### src/rtl/pc_stall_unit_if.sv
// rtl/pc_stall_unit_if.sv - decode/fetch handshake bundle between the core and the PC unit
interface pc_stall_unit_if #(
    parameter int PC_W = 8
);
    // decode-stage request side
    logic            mem_read;
    logic            hold;
    logic            branch_taken;
    logic [31:0]     branch_offset;
    logic            jump;
    logic [PC_W-1:0] jump_target;

    // fetch side
    logic [PC_W-1:0] pc;
    logic            stall;
    logic            flush;

    // core / pipeline control drives requests and observes the fetch address
    modport master (
        output mem_read,
        output hold,
        output branch_taken,
        output branch_offset,
        output jump,
        output jump_target,
        input  pc,
        input  stall,
        input  flush
    );

    // PC unit consumes requests and produces the fetch address
    modport slave (
        input  mem_read,
        input  hold,
        input  branch_taken,
        input  branch_offset,
        input  jump,
        input  jump_target,
        output pc,
        output stall,
        output flush
    );
endinterface

### src/rtl/pc_stall_unit.sv
// rtl/pc_stall_unit.sv - program counter with load-use hold, branch/jump redirect and external freeze
module pc_stall_unit #(
    parameter int              PC_W        = 8,
    parameter int              INSTR_BYTES = 4,
    parameter int              LOAD_STALL  = 1,
    parameter logic [PC_W-1:0] RESET_PC    = '0
) (
    input  logic              clk,
    input  logic              rst_n,
    pc_stall_unit_if.slave    bus
);

    localparam logic [0:0] S_RUN    = 1'b0;
    localparam logic [0:0] S_LSTALL = 1'b1;

    localparam logic [PC_W-1:0] PC_INC        = PC_W'(INSTR_BYTES);
    localparam bit              LOAD_STALL_EN = (LOAD_STALL > 0);
    // The edge that accepts the load already holds the PC, so the counter
    // only has to cover the remaining LOAD_STALL-1 hold edges.
    localparam logic [3:0]      CNT_INIT      = LOAD_STALL_EN ? 4'(LOAD_STALL - 1) : 4'd0;

    logic [0:0]      state_q;
    logic [0:0]      state_nxt;
    logic [3:0]      cnt_q;
    logic [3:0]      cnt_nxt;
    logic [PC_W-1:0] pc_q;
    logic [PC_W-1:0] pc_nxt;

    logic [PC_W+33:0] offset_ext;
    logic [PC_W-1:0]  pc_seq;
    logic [PC_W-1:0]  pc_branch;
    logic [PC_W-1:0]  pc_jump;
    logic             redirect;

    // Word offset scaled to bytes and sign-extended past PC_W so any PC width
    // takes its low bits with correct two's-complement wrap.
    assign offset_ext = {{PC_W{bus.branch_offset[31]}}, bus.branch_offset, 2'b00};
    assign pc_seq     = pc_q + PC_INC;
    assign pc_branch  = pc_seq + offset_ext[PC_W-1:0];
    // Jump targets are forced onto a word boundary.
    assign pc_jump    = {bus.jump_target[PC_W-1:2], 2'b00};

    // A redirect only counts when the unit is not frozen.
    assign redirect = !bus.hold && (bus.jump || bus.branch_taken);

    logic unused_bits;
    assign unused_bits = ^{offset_ext[PC_W+33:PC_W], bus.jump_target[1:0]};

    // Next-state selection: hold > jump > branch > load stall > sequential.
    always_comb begin
        state_nxt = state_q;
        cnt_nxt   = cnt_q;
        pc_nxt    = pc_q;
        if (bus.hold) begin
            state_nxt = state_q;
        end else if (bus.jump) begin
            pc_nxt    = pc_jump;
            state_nxt = S_RUN;
            cnt_nxt   = 4'd0;
        end else if (bus.branch_taken) begin
            pc_nxt    = pc_branch;
            state_nxt = S_RUN;
            cnt_nxt   = 4'd0;
        end else if (state_q == S_LSTALL) begin
            // mem_read is deliberately ignored here so the stalled load
            // cannot re-arm the hold.
            if (cnt_q == 4'd0) begin
                pc_nxt    = pc_seq;
                state_nxt = S_RUN;
            end else begin
                cnt_nxt = cnt_q - 4'd1;
            end
        end else if (LOAD_STALL_EN && bus.mem_read) begin
            state_nxt = S_LSTALL;
            cnt_nxt   = CNT_INIT;
        end else begin
            pc_nxt = pc_seq;
        end
    end

    // PC, state and hold counter registers with asynchronous reset.
    always_ff @(posedge clk or negedge rst_n) begin
        if (!rst_n) begin
            pc_q    <= RESET_PC;
            state_q <= S_RUN;
            cnt_q   <= 4'd0;
        end else begin
            pc_q    <= pc_nxt;
            state_q <= state_nxt;
            cnt_q   <= cnt_nxt;
        end
    end

    assign bus.pc    = pc_q;
    assign bus.stall = (state_q == S_LSTALL);
    // Flush is suppressed while reset is asserted so nothing downstream is
    // killed by a redirect request that will never be taken.
    assign bus.flush = rst_n && redirect;

endmodule
### src/flat_wrapper.sv
// flat-port wrapper written by rule: the top's interface ports become plain ports
module pc_stall_unit_flat 
#(
    parameter int              PC_W        = 8,
    parameter int              INSTR_BYTES = 4,
    parameter int              LOAD_STALL  = 1,
    parameter logic [PC_W-1:0] RESET_PC    = '0
)
  (clk, rst_n, bus_mem_read, bus_hold, bus_branch_taken, bus_branch_offset, bus_jump, bus_jump_target, bus_pc, bus_stall, bus_flush);
  pc_stall_unit_if #(.PC_W(PC_W)) bus_i ();
  input  logic clk;
  input  logic rst_n;
  input wire logic [$bits(bus_i.mem_read)-1:0] bus_mem_read;
  input wire logic [$bits(bus_i.hold)-1:0] bus_hold;
  input wire logic [$bits(bus_i.branch_taken)-1:0] bus_branch_taken;
  input wire logic [$bits(bus_i.branch_offset)-1:0] bus_branch_offset;
  input wire logic [$bits(bus_i.jump)-1:0] bus_jump;
  input wire logic [$bits(bus_i.jump_target)-1:0] bus_jump_target;
  output wire logic [$bits(bus_i.pc)-1:0] bus_pc;
  output wire logic [$bits(bus_i.stall)-1:0] bus_stall;
  output wire logic [$bits(bus_i.flush)-1:0] bus_flush;
  assign bus_i.mem_read = bus_mem_read;
  assign bus_i.hold = bus_hold;
  assign bus_i.branch_taken = bus_branch_taken;
  assign bus_i.branch_offset = bus_branch_offset;
  assign bus_i.jump = bus_jump;
  assign bus_i.jump_target = bus_jump_target;
  assign bus_pc = bus_i.pc;
  assign bus_stall = bus_i.stall;
  assign bus_flush = bus_i.flush;
  pc_stall_unit #(.PC_W(PC_W), .INSTR_BYTES(INSTR_BYTES), .LOAD_STALL(LOAD_STALL), .RESET_PC(RESET_PC)) u_core (.clk(clk), .rst_n(rst_n), .bus(bus_i));
endmodule
### config.mk
export PLATFORM = ihp-sg13g2
export DESIGN_NAME = pc_stall_unit_flat
export DESIGN_NICKNAME = d
export VERILOG_FILES = /design/src/rtl/pc_stall_unit_if.sv /design/src/rtl/pc_stall_unit.sv /design/src/flat_wrapper.sv
export SDC_FILE = /design/constraint.sdc
export NUM_CORES = 1
export LEC_CHECK = 0
export BUFFER_PORTS_ARGS = -buffer_cell sg13g2_buf_2
export CORE_MARGIN = 24
export CORE_UTILIZATION = 48
export DETAILED_ROUTE_END_ITERATION = 10
export GPL_TIMING_DRIVEN = 0
export PLACE_DENSITY = 0.81
export SETUP_SLACK_MARGIN = 0.15
export SLEW_MARGIN = 5
export SYNTH_ARGS = -nofsm -noshare
export SYNTH_HDL_FRONTEND = slang
export SYNTH_SLANG_ARGS = --single-unit
### constraint.sdc
create_clock -name clk -period 1.8 [get_ports clk]
set_input_delay 0.36 -clock clk [delete_from_list [all_inputs] [get_ports clk]]
set_output_delay 0.36 -clock clk [all_outputs]
set_load 0.01 [all_outputs]
### ihp-sg13g2_excerpts/config.mk
# From ihp-sg13g2/config.mk (excerpt)
# A value set with ?= is a default, which the design's own settings replace.
export DONT_USE_CELLS += \
sg13g2_lgcp_1 \
sg13g2_sighold \
sg13g2_slgcp_1 \
sg13g2_dfrbp_2
export IO_PLACER_V ?= Metal2
export IO_PLACER_H ?= Metal3
export CORE_MARGIN ?= 17.5
export PLACE_DENSITY ?= 0.65
export MIN_ROUTING_LAYER    ?= Metal2
export MAX_ROUTING_LAYER    ?= Metal5
### ihp-sg13g2_excerpts/tech.lef
# From ihp-sg13g2/lef/sg13g2_tech.lef (excerpt)
LAYER Metal1
  TYPE ROUTING ;
  DIRECTION HORIZONTAL ;
  PITCH 0.42 ;
  WIDTH 0.16 ;
END Metal1
LAYER Metal2
  TYPE ROUTING ;
  DIRECTION VERTICAL ;
  PITCH 0.48 ;
  WIDTH 0.20 ;
END Metal2
LAYER Metal3
  TYPE ROUTING ;
  DIRECTION HORIZONTAL ;
  PITCH 0.42 ;
  WIDTH 0.20 ;
END Metal3
LAYER Metal4
  TYPE ROUTING ;
  DIRECTION VERTICAL ;
  PITCH 0.48 ;
  WIDTH 0.20 ;
END Metal4
LAYER Metal5
  TYPE ROUTING ;
  DIRECTION HORIZONTAL ;
  PITCH 0.42 ;
  WIDTH 0.20 ;
END Metal5
# From ihp-sg13g2/lef/sg13g2_stdcell.lef (excerpt)
SITE CoreSite
  CLASS CORE ;
  SIZE 0.48 BY 3.78 ;
END CoreSite
### ihp-sg13g2_excerpts/setRC.tcl
# From ihp-sg13g2/setRC.tcl (excerpt)
# kohm/um and pF/um, for estimates until the routed wires are extracted.
set_layer_rc -layer Metal2 -resistance 2.53519E-03 -capacitance 1.69121E-04
set_layer_rc -layer Metal3 -resistance 1.54329E-03 -capacitance 1.82832E-04
set_layer_rc -layer Metal4 -resistance 6.31424E-04 -capacitance 1.66454E-04
set_layer_rc -layer Metal5 -resistance 6.84051E-04 -capacitance 8.57431E-05
set_wire_rc -signal -resistance 2.07259E-03 -capacitance 1.73072E-04
set_wire_rc -clock -resistance 2.48603E-03 -capacitance 1.44812E-04
### ihp-sg13g2_excerpts/cells.lib
/* Excerpt of the cell library that the flow read, with its values unchanged. Cells: for some kinds
   of gate, the type with the most instances after synthesis of the first run. Some cells of the
   worst setup path after layout of the first run are included. Some of that path's arcs have their
   delay table, with only the index points near the path's slews and loads. Of an arc's conditions,
   only those that set its delay on the path are kept. Everything else is left out. */
/* ihp-sg13g2/lib/sg13g2_stdcell_typ_1p20V_25C.lib */
library (sg13g2_stdcell_typ_1p20V_25C) {
  delay_model : table_lookup;
  capacitive_load_unit (1,pf);
  leakage_power_unit : "1pW";
  time_unit : "1ns";
  voltage_unit : "1V";
  nom_temperature : 25;
  nom_voltage : 1.2;
  operating_conditions (sg13g2_stdcell_typ_1p20V_25C) {
    process : 1;
    temperature : 25;
    voltage : 1.2;
  }
  lu_table_template (TIMING_DELAY_7x7ds1) {
    variable_1 : input_net_transition;
    variable_2 : total_output_net_capacitance;
  }
  cell (sg13g2_a221oi_1) {
    area : 14.5152;
    pin (Y) {
      direction : "output";
      function : "!((A1*A2)+(B1*B2)+C1)";
      timing () {
        related_pin : "B1";
        timing_sense : negative_unate;
        timing_type : combinational;
        when : "(A1 * !A2 * B2 * !C1)";
        cell_rise (TIMING_DELAY_7x7ds1) {
          index_1 ("0.0186, 0.0966");
          index_2 ("0.001, 0.0234");
          values ( \
            "0.0954356, 0.296232", \
            "0.122105, 0.32595" \
          );
        }
      }
    }
    pin (A1) {
      direction : "input";
      capacitance : 0.00296655;
      rise_capacitance : 0.00294125;
      fall_capacitance : 0.00299185;
    }
    pin (A2) {
      direction : "input";
      capacitance : 0.00300247;
      rise_capacitance : 0.00305076;
      fall_capacitance : 0.00295419;
    }
    pin (B1) {
      direction : "input";
      capacitance : 0.00292453;
      rise_capacitance : 0.00291621;
      fall_capacitance : 0.00293285;
    }
    pin (B2) {
      direction : "input";
      capacitance : 0.00302059;
      rise_capacitance : 0.00308525;
      fall_capacitance : 0.00295594;
    }
    pin (C1) {
      direction : "input";
      capacitance : 0.0028559;
      rise_capacitance : 0.00293337;
      fall_capacitance : 0.00277843;
    }
  }
  cell (sg13g2_buf_1) {
    area : 7.2576;
    pin (X) {
      direction : "output";
      function : "A";
      timing () {
        related_pin : "A";
        timing_sense : positive_unate;
        timing_type : combinational;
        cell_rise (TIMING_DELAY_7x7ds1) {
          index_1 ("0.0186, 0.0966");
          index_2 ("0.0234, 0.039");
          values ( \
            "0.115315, 0.158891", \
            "0.149228, 0.192875" \
          );
        }
      }
    }
    pin (A) {
      direction : "input";
      capacitance : 0.00226339;
      rise_capacitance : 0.00229273;
      fall_capacitance : 0.00223405;
    }
  }
  cell (sg13g2_dfrbpq_1) {
    area : 48.9888;
    cell_leakage_power : 510.516;
    pin (Q) {
      direction : "output";
      function : "IQ";
    }
    pin (CLK) {
      direction : "input";
      capacitance : 0.00276968;
      rise_capacitance : 0.00296935;
      fall_capacitance : 0.00253673;
    }
    pin (D) {
      direction : "input";
      capacitance : 0.00141962;
      rise_capacitance : 0.00140953;
      fall_capacitance : 0.00142972;
    }
    pin (RESET_B) {
      direction : "input";
      capacitance : 0.00508666;
      rise_capacitance : 0.00509659;
      fall_capacitance : 0.00507838;
    }
    ff (IQ,IQN) {
      clear : "RESET_B'";
      clocked_on : "CLK";
      next_state : "D";
    }
  }
  cell (sg13g2_mux2_1) {
    area : 18.144;
    pin (X) {
      direction : "output";
      function : "(!S*A0)+(S*A1)";
      timing () {
        related_pin : "S";
        timing_sense : negative_unate;
        timing_type : combinational;
        when : "(A0 * !A1)";
        cell_fall (TIMING_DELAY_7x7ds1) {
          index_1 ("0.174, 0.3294, 0.6408");
          index_2 ("0.001, 0.0234");
          values ( \
            "0.193266, 0.259153", \
            "0.223782, 0.289763", \
            "0.268417, 0.334422" \
          );
        }
      }
    }
    pin (A0) {
      direction : "input";
      capacitance : 0.00278055;
      rise_capacitance : 0.00282301;
      fall_capacitance : 0.00273808;
    }
    pin (A1) {
      direction : "input";
      capacitance : 0.00288461;
      rise_capacitance : 0.0029269;
      fall_capacitance : 0.00284232;
    }
    pin (S) {
      direction : "input";
      capacitance : 0.00505031;
      rise_capacitance : 0.00509659;
      fall_capacitance : 0.00500403;
    }
  }
  cell (sg13g2_nand2_1) {
    area : 7.2576;
    cell_leakage_power : 81.2456;
    pin (Y) {
      direction : "output";
      function : "!(A*B)";
    }
    pin (A) {
      direction : "input";
      capacitance : 0.00288593;
      rise_capacitance : 0.00292764;
      fall_capacitance : 0.00284422;
    }
    pin (B) {
      direction : "input";
      capacitance : 0.00297812;
      rise_capacitance : 0.00309603;
      fall_capacitance : 0.0028602;
    }
  }
  cell (sg13g2_nand3b_1) {
    area : 12.7008;
    pin (Y) {
      direction : "output";
      function : "!(!A_N*B*C)";
      timing () {
        related_pin : "B";
        timing_sense : negative_unate;
        timing_type : combinational;
        cell_rise (TIMING_DELAY_7x7ds1) {
          index_1 ("0.0186, 0.0966");
          index_2 ("0.001, 0.0234, 0.039");
          values ( \
            "0.0291764, 0.0932452, 0.136665", \
            "0.0570372, 0.136611, 0.18119" \
          );
        }
      }
    }
    pin (A_N) {
      direction : "input";
      capacitance : 0.00222256;
      rise_capacitance : 0.00225252;
      fall_capacitance : 0.00219259;
    }
    pin (B) {
      direction : "input";
      capacitance : 0.00297309;
      rise_capacitance : 0.00307879;
      fall_capacitance : 0.00286738;
    }
    pin (C) {
      direction : "input";
      capacitance : 0.00298984;
      rise_capacitance : 0.00311115;
      fall_capacitance : 0.00286853;
    }
  }
  cell (sg13g2_nor2_1) {
    area : 7.2576;
    cell_leakage_power : 82.9235;
    pin (Y) {
      direction : "output";
      function : "!(A+B)";
    }
    pin (A) {
      direction : "input";
      capacitance : 0.00304068;
      rise_capacitance : 0.00301218;
      fall_capacitance : 0.00306918;
    }
    pin (B) {
      direction : "input";
      capacitance : 0.00291906;
      rise_capacitance : 0.00299277;
      fall_capacitance : 0.00284534;
    }
  }
  cell (sg13g2_nor4_2) {
    area : 21.7728;
    pin (Y) {
      direction : "output";
      function : "!(A+B+C+D)";
      timing () {
        related_pin : "B";
        timing_sense : negative_unate;
        timing_type : combinational;
        cell_rise (TIMING_DELAY_7x7ds1) {
          index_1 ("0.0966, 0.174");
          index_2 ("0.001, 0.0468");
          values ( \
            "0.131772, 0.407908", \
            "0.148284, 0.429142" \
          );
        }
      }
    }
    pin (A) {
      direction : "input";
      capacitance : 0.00575888;
      rise_capacitance : 0.00569235;
      fall_capacitance : 0.0058254;
    }
    pin (B) {
      direction : "input";
      capacitance : 0.00571716;
      rise_capacitance : 0.00569981;
      fall_capacitance : 0.0057345;
    }
    pin (C) {
      direction : "input";
      capacitance : 0.00567206;
      rise_capacitance : 0.00570015;
      fall_capacitance : 0.00564397;
    }
    pin (D) {
      direction : "input";
      capacitance : 0.00553397;
      rise_capacitance : 0.00571868;
      fall_capacitance : 0.00534926;
    }
  }
  cell (sg13g2_o21ai_1) {
    area : 9.072;
    cell_leakage_power : 126.64;
    pin (Y) {
      direction : "output";
      function : "!((A1+A2)*B1)";
    }
    pin (A1) {
      direction : "input";
      capacitance : 0.00337155;
      rise_capacitance : 0.00346418;
      fall_capacitance : 0.00327892;
    }
    pin (A2) {
      direction : "input";
      capacitance : 0.0033406;
      rise_capacitance : 0.00352754;
      fall_capacitance : 0.00315366;
    }
    pin (B1) {
      direction : "input";
      capacitance : 0.00320963;
      rise_capacitance : 0.00329962;
      fall_capacitance : 0.00311964;
    }
  }
}
### Yosys cells after proc, flatten, opt, wreduce, memory -nomap -nowiden

Cells that the tools add are included.

* add/subtract/negate cells: 3
* eq/ne operators: 3
* muxes and demuxes: 15
* bitwise logic cells: 1
* reductions and logical operators: 8

Operator list (number)
* 8-bit 2-to-1 mux: 5
* 4-bit 2-to-1 mux: 5
* 8-bit by 3-bit adder with 8-bit output (second input constant): 1
* 8-bit adder: 1
* 4-bit inequality test (second input constant): 2
* 3-bit AND reduction: 2
* 1-bit 2-to-1 mux: 5
* 4-bit logical NOT: 1
* 4-bit by 1-bit inequality test with 1-bit output (second input constant): 1
* 4-bit nonzero test: 1
* 4-bit by 1-bit subtractor with 4-bit output (second input constant): 1
* 1-bit logical AND: 2
* 1-bit logical NOT: 1
* 1-bit logical OR: 1
* 1-bit NOT: 1

* word-level logic and storage cells: 33
* input port bits: 46
* bits in registers: 13
* output and inout port bits: 10

### Logic depth before layout (Yosys ltp)

Gate-level depths: netlist of the first run.

* depth after elaboration: 5
* gate-level depth with buffers: 7

### Least setup slack after synthesis of the first run

No wires, ideal clock.

* path type: input to register
* start point: input port bus_branch_offset[0]
* end point: register u_core.pc_q[7], in the netlist u_core.bus.pc[7]
* path buffers: 0
* path slack: 0.429 ns
* stages on the path: 6
* arrival time: 1.250 ns
* path through: o21ai_1 > a221oi_1 > a221oi_1 > nor4_2 > mux2_1 > nand3b_1

* longest elaborated chain between the ends: 3

Ends and longest elaborated chain
* start, declared: line flat_wrapper.sv:16 `input wire logic [$bits(bus_i.branch_offset)-1:0] bus_branch_offset;`
* 8-bit adder: line pc_stall_unit.sv:39 `assign pc_branch = pc_seq + offset_ext[PC_W-1:0];`
* 8-bit 2-to-1 mux: line pc_stall_unit.sv:60 `end else if (bus.branch_taken) begin`
* 8-bit 2-to-1 mux: line pc_stall_unit.sv:56 `end else if (bus.jump) begin`
* end signal, assigned: line pc_stall_unit.sv:88 `pc_q <= pc_nxt;`
* end, declared: line pc_stall_unit.sv:26 `logic [PC_W-1:0] pc_q;`

No other way between the ends.
A chain may end at the register's enable or synchronous reset.

### Worst setup path in the final report of the first run

* start point: register u_core.pc_q[3], in the netlist u_core.bus.pc[3]
* end point: register u_core.pc_q[7], in the netlist u_core.bus.pc[7]

* longest elaborated chain between the ends: 5
* elaborated cells between the ends (all ways): 7

Ends and longest elaborated chain
* 8-bit by 3-bit adder with 8-bit output (*): line pc_stall_unit.sv:38 `assign pc_seq = pc_q + PC_INC;`
* parallel branches: the longest is 2 deep, another holds 8-bit adder
* 8-bit 2-to-1 mux (*): line pc_stall_unit.sv:60
* 8-bit 2-to-1 mux (*): line pc_stall_unit.sv:56

Mark *: on every way between the ends. The select of a mux whose other input is x is not followed.

### The excerpt's cells in the synthesized netlist of the first run

Cells by type
* o21ai_1: number 22, total area 199.6 um^2
* nor2_1: number 16, total area 116.1 um^2
* nand2_1: number 12, total area 87.1 um^2
* dfrbpq_1: number 11, total area 538.9 um^2
* a221oi_1: number 7, total area 101.6 um^2
* buf_1: number 5, total area 36.3 um^2
* mux2_1: number 2, total area 36.3 um^2
* nand3b_1: number 2, total area 25.4 um^2
* nor4_2: number 1, total area 21.8 um^2
* types not in the excerpt (23): number 71, total area 701.9 um^2
* total: number 149, total area 1864.9 um^2

### Cell delays on the worst setup path of the routed design of the first run

Loads are pin plus wire capacitance. Wire resistance can move a delay away from a plain table lookup.

* path type: register to register
* launch clock arrival: 0.1625 ns

Arcs
* dfrbpq_1: timing arc CLK->Q, transitions rise->rise, wire delay to the input 0.0000 ns, input slew 0.0552 ns, fanout 3, load capacitance 0.0165 pF, arc delay 0.2190 ns, output arrival 0.3816 ns
* buf_2: timing arc A->X, transitions rise->rise, wire delay to the input 0.0002 ns, input slew 0.0749 ns, fanout 3, load capacitance 0.0123 pF, arc delay 0.1005 ns, output arrival 0.4823 ns
* buf_1: timing arc A->X, transitions rise->rise, wire delay to the input 0.0001 ns, input slew 0.0376 ns, fanout 8, load capacitance 0.0361 pF, arc delay 0.1587 ns, output arrival 0.6411 ns
* nor2_1: timing arc B->Y, transitions rise->fall, wire delay to the input 0.0008 ns, input slew 0.1527 ns, fanout 1, load capacitance 0.0038 pF, arc delay 0.0632 ns, output arrival 0.7051 ns
* a221oi_1: timing arc B1->Y, transitions fall->rise, wire delay to the input 0.0000 ns, input slew 0.0428 ns, fanout 3, load capacitance 0.0134 pF, arc delay 0.2152 ns, output arrival 0.9203 ns
* a221oi_1: timing arc A2->Y, transitions rise->fall, wire delay to the input 0.0001 ns, input slew 0.2298 ns, fanout 1, load capacitance 0.0073 pF, arc delay 0.1590 ns, output arrival 1.0794 ns
* nor4_2: timing arc B->Y, transitions fall->rise, wire delay to the input 0.0001 ns, input slew 0.1158 ns, fanout 3, load capacitance 0.0161 pF, arc delay 0.2270 ns, output arrival 1.3065 ns
* mux2_1: timing arc S->X, transitions rise->fall, wire delay to the input 0.0002 ns, input slew 0.1948 ns, fanout 1, load capacitance 0.0042 pF, arc delay 0.2068 ns, output arrival 1.5135 ns
* nand3b_1: timing arc B->Y, transitions fall->rise, wire delay to the input 0.0000 ns, input slew 0.0386 ns, fanout 1, load capacitance 0.0059 pF, arc delay 0.0512 ns, output arrival 1.5648 ns

* arrival time: 1.5649 ns
* data required time: 1.8524 ns
* path slack: 0.2875 ns

==> impl_metrics.ini, run 1 <==
[floorplan]
core_area_sq_mm = 0.003511
die_area_sq_mm = 0.01217
row_count = 15
num_tap_cells = 0
start_util_pct = 53.13
die_w_um = 110.3
die_h_um = 110.3
io_pins = 56

[power]
ir_drop_v = 0.002943
power.density_mw_per_mm2 = 347.1
p_leak_nw = 86.82
finalPower_mw = 0.7689

[critical_path]
crit_path_cell_trace = buf_2, buf_1, nor2_1, a221oi_1, a221oi_1, nor4_2, mux2_1, nand3b_1
slowest_stage = nor4_2
reg2regPathDepth = 8
path_max_fanout = 8
r2r_start = u_core.bus.pc[3]
cp.required_ps = 1850
crit_buf_inv = 2
cpLargestDelayFamily = compound AO/OA/AOI/OAI gates
worst-setup-path-type = reg2reg
path_depth = 8
r2r_end = u_core.bus.pc[7]
critPathLaunchType = flop
cp_common_cell = a221oi_1
crit_arrival_ps = 1560
ff2ff_setup_slack_ps = 290
slowest_delay_ps = 230
worstSetupEndpointType = flop

[logic_synthesis]
synthFlopType = dfrbpq_1
yosysWarningCount = 1
synth_seq_cells = 11
avgSynthCellArea_sq_um = 12.52
yosysUniqueCellTypes = 32
postSynthCellCount = 149
synthesis.area_sq_mm = 0.001865
yosysSeqAreaShare_pct = 28.90

[cts]
numCtsBuffers = 3
holdBufCountCts = 0
cts.clk_slew.worst_paths_ps = 70
h-tree-depth = 1
cts_tree = built
cts_sinks = 11
ctsLongestPathBuffers = 2
clockRootBuffer = buf_2
clock_latency_ps = 170

[sta]
post-route-period-util_pct = 84.03
setup_viol = 0
finClkSkew_ps = 8.158
whs_ps = 318.4
fin_setup_tns_ps = 0
max-slew-margin-rel_pct = 90.48
max_freq_ghz = 0.6612
drv_fanout = 0
rsz0062_at_grt = no
final_hold_viol_count = 0
period_minus_slack_ps = 1513
worstMarginPinSlew_ps = 238.8
slew_viol_final = 0

[final_layout]
stdcell_count = 190
post-route-cell-area_sq_mm = 0.002215
antenna_cells = 0
syn_to_final_growth_pct = 18.77
multi_input_area_sq_mm = 0.001178
drive_gt1_share_pct = 20.00
layout_commonest_cell = buf_2
fill_cells = 216
fin_nets = 237
mostFrequentLayoutCells = buf_2, o21ai_1, buf_1
regArea_sq_um = 538.9

[global_routing]
grt_pass1_wl_um = 7077
grt_max_degree = 9
gr-total-overflow = 0
antenna_found_initial = 0
grt_pass1_vias = 1212
gr-usage-all-layers_pct = 5.137

[placement]
port_buffers = 24
placed_cell_area_sq_mm = 0.002163
dp.cells = 184
hpwl_um = 3638
gp_congestion = 0.5304

[route]
vias = 1225
drcViolationCount = 0
drt_iter0_drc = 149
wl_per_cell_um = 23.23
wirelength_um = 4413
antenna_left = 0
drtPass1Iterations = 4
routed_via_density = 6.447

[hold_path]
hold_class = reg2reg
min_from = u_core.cnt_q[3]
hold_end = u_core.cnt_q[3]
hold_depth = 2

[run_status]
status = finished, final reports clean

[job]
maxCapViolations = 0
[metal layers]
| layer | vias up | track usage, % | routed length (um) | part of all wire, % |
|---|---|---|---|---|
| Metal3 | 44 | 7.951 | 1996 | 45 |
| Metal5 | - | 0 | 0 | 0 |
| Metal1 | 624 | - | - | - |
| Metal4 | 0 | 0 | 144 | 3.3 |
| Metal2 | 557 | 13.21 | 2272 | 51 |
[kinds of logic (layout without fill, tap and decap cells)]
family,Yosys count,after routing,share of synthesized area (%)
simple gates,64,64,31.43
buf+inv,20,60,7.881
xor+xnor,1,1,0.7783
flops,11,11,28.90
mux,3,3,3.016
compound gates,49,49,27.61
other cells,1,2,0.3892
[worst register-to-register path, stage by stage, from the launching register on]
cell and delay, ps:
dfrbpq_1 220, buf_2 100, buf_1 160, nor2_1 60, a221oi_1 220, a221oi_1 160, nor4_2 230, mux2_1 210
nand3b_1 50
[through the flow]
step	setup WS (ps)	util (%)
after floorplan	428.7	-
after global placement	174.3	59.53
after detailed placement	146.8	61.60
after CTS	241.9	62.53
after global routing	168.4	63.10
final	287.5	63.10
[registers in the layout, summed over array words and instances, names as in the netlist]
signal and count:
u_core.bus.stall 1, u_core.bus.pc 6, u_core.cnt_q 4
[what timing repair did]
| item | in CTS | in global routing |
|---|---|---|
| resized for setup | 0 | 1 |
| endpoints found under the setup margin | 0 | 1 |
| setup buffers | 0 | 2 |
[worst max path at each step]
stage | slack (ps) | endpoint | startpoint
4_1_cts | 240 | u_core.bus.pc[7] | u_core.bus.pc[2]
6_report | 290 | u_core.bus.pc[7] | u_core.bus.pc[3]
2_1_floorplan | 430 | u_core.bus.pc[7] | bus_branch_offset[0]
3_3_place_gp | 170 | u_core.bus.pc[7] | bus_branch_offset[0]
3_5_place_dp | 150 | u_core.bus.pc[7] | bus_branch_offset[0]
5_1_grt | 170 | u_core.bus.pc[7] | u_core.cnt_q[0]
[Yosys cell counts, types with 2 or more instances]
cell / number / area [sq um]
o21ai_1: 22 / 199.6
nor2_1: 16 / 116.1
nand2_1: 12 / 87.09
dfrbpq_1: 11 / 538.9
a22oi_1: 8 / 86.79
inv_1: 8 / 43.55
a21oi_1: 7 / 63.50
a221oi_1: 7 / 101.6
a21o_1: 5 / 63.50
buf_1: 5 / 36.29
nand3_1: 5 / 45.36
nor3_1: 5 / 45.36
and3_1: 4 / 50.80
nand4_1: 4 / 43.55
or2_1: 4 / 36.29
buf_2: 3 / 27.22
and2_1: 2 / 18.14
inv_2: 2 / 14.52
mux2_1: 2 / 36.29
nand2b_1: 2 / 18.14
nand3b_1: 2 / 25.40
nor2b_1: 2 / 18.14
nor4_1: 2 / 21.77
[power breakdown]
part | internal (mW) | switching (mW) | total [mW]
combinational | 0.123 | 0.168 | 0.291
sequential | 0.372 | 0.0205 | 0.393
clock | 0.0349 | 0.0498 | 0.0848
[cell type report]
class,instances,area share (%)
repair buffers,36,13.76
multi-input cells,117,53.15
flip-flops and latches,11,24.32
plain buffers,9,3.522
inverters,11,3.112
clock inverters,1,0.2457
tie cells,2,0.6552
clock buffers,3,1.229
Note: power is estimated with default switching activity, not from simulation.
==> run 2, diff against run 1 <==
Settings changed: CORE_UTILIZATION 48 to 44, PLACE_DENSITY 0.81 to 0.78.
Clock period 1.8 ns to 1.39 ns, I/O delays scaled along.
==> run 2 against run 1 <==
Against the previous run: sequential share of layout area fell by 1.8 points; cell area grew 9.4%; maximum frequency grew 11%; clock-buffer cell count unchanged; global-route usage down 0.085 points; critical endpoint unchanged; via count is 6.3% higher; critical path type unchanged; combinational power grew 56%; power increased by 40%; core utilization is 1.2 points lower; non-clock buffer count rose by 16; flip-flop and latch count did not move; worst setup slack got worse by 260 ps.
==> impl_metrics.ini, run 2 (synthesized netlist as in run 1, its figures left out) <==
[floorplan]
io_pins = 56
die_w_um = 113.1
start_util_pct = 47.59
die_h_um = 113.1
core_area_sq_mm = 0.003919
row_count = 16
num_tap_cells = 0
die_area_sq_mm = 0.01279

[global_routing]
grt_pass1_vias = 1218
gr-usage-all-layers_pct = 5.052
grt_max_degree = 9
gr-total-overflow = 0
antenna_found_initial = 0
grt_pass1_wl_um = 7365

[sta]
finClkSkew_ps = 6.550
setup_viol = 0
whs_ps = 317.4
max_freq_ghz = 0.7361
timing.final.ws_setup_ps = 31.57
worstMarginPinSlew_ps = 237.8
fin_setup_tns_ps = 0
final_hold_viol_count = 0
post-route-period-util_pct = 97.73
period_minus_slack_ps = 1358
rsz0062_at_grt = yes
slew_viol_final = 0
drv_fanout = 0
max-slew-margin-rel_pct = 90.52

[route]
routed_via_density = 6.320
wl_per_cell_um = 23.21
wl_metal4_um = 222
vias = 1302
drt-metal2-wl_um = 2498
wirelength_um = 4781
drt_iter0_drc = 139
drtPass1Iterations = 4
drcViolationCount = 0
wl_metal3_um = 2061
antenna_left = 0

[critical_path]
worstSetupEndpointType = flop
critPathLaunchType = flop
cp.required_ps = 1450
crit_arrival_ps = 1410
path_max_fanout = 3
worst-setup-path-type = reg2reg

[power]
ir_drop_v = 0.002490
power.density_mw_per_mm2 = 444.0
p_leak_nw = 106.2

[cts]
cts_sinks = 11
h-tree-depth = 1
ctsLongestPathBuffers = 2
clock_latency_ps = 170
cts_tree = built
clockRootBuffer = buf_2
numCtsBuffers = 3
cts.clk_slew.worst_paths_ps = 70

[placement]
port_buffers = 24
placed_cell_area_sq_mm = 0.002168
place_ws_ps = -191.3
hpwl_um = 3726
gp_congestion = 0.5324

[final_layout]
antenna_cells = 0
syn_to_final_growth_pct = 29.96
mostFrequentLayoutCells = buf_2, buf_1, o21ai_1
drive_gt1_share_pct = 24.76
post-route-cell-area_sq_mm = 0.002424
fin_nets = 253
utilization_pct = 61.85
largest_reg_flops = 6
fill_cells = 219
layout_commonest_cell = buf_2

[job]
maxCapViolations = 0

[hold_path]
hold_class = in2reg

[run_status]
status = finished, final reports clean
run 2: cell count changes in the layout (fill, tap and decap cells not counted), sizes merged:
cell	delta
buf	+16
run 2: timing repair:
action / in CTS / in global routing
pin swaps: 12 / 9
setup buffers: 12 / 6
endpoints found under the setup margin: 5 / 7
hold buffers: 0 / 0
resized for setup: 15 / 5
run 2: layer usage:
metal | vias up | part of all wire, % | global-route usage (%)
Metal3 | 50 | 43 | 7.591
Metal4 | 0 | 4.6 | 0
Metal2 | 592 | 52 | 13.29
Metal5 | - | 0 | 0
Metal1 | 660 | - | -
run 2: final timing paths:
kind,from,end,slack (ps),depth (start not counted)
max in group asynchronous,rst_n,u_core.bus.pc[2],830,2
max reg2reg,u_core.bus.pc[2],u_core.bus.pc[7],30,7
min in group asynchronous,rst_n,u_core.bus.pc[3],410,2
min,bus_jump_target[6],u_core.bus.pc[6],320,3
min reg2reg,u_core.cnt_q[3],u_core.cnt_q[3],340,2
max,u_core.bus.pc[2],u_core.bus.pc[7],30,7
run 2: layout make-up:
class                      count  area (sq um)  area share, %
inverter                      11         68.95          2.844
tie                            2         14.52         0.5988
timing repair buffer          52         482.6          19.91
clock inverter                 1         5.443         0.2246
sequential                    11         546.1          22.53
buffer                         9         83.46          3.443
clock buffer                   3         27.22          1.123
multi-input combinational    117          1196          49.33
run 2: critical path, stage by stage (launching register included):
cell      delay [ps]
dfrbpq_2         200
buf_4            100
nand4_1          200
or3_1            200
a221oi_1         230
nand2_1          120
o21ai_1          110
nand3b_1          90
run 2: power breakdown:
part	internal [mW]	switching, mW
registers	0.485	0.0240
clock network	0.0454	0.0679
logic	0.214	0.240
run 2: through the flow:
| stage | total power [mW] | instances |
|---|---|---|
| 3_3_place_gp | 0.8504 | 174 |
| 2_1_floorplan | 0.7485 | 150 |
| 6_report | 1.076 | 206 |
| 5_1_grt | 1.134 | 206 |
| 3_5_place_dp | 0.8852 | 184 |
| 4_1_cts | 1.056 | 200 |
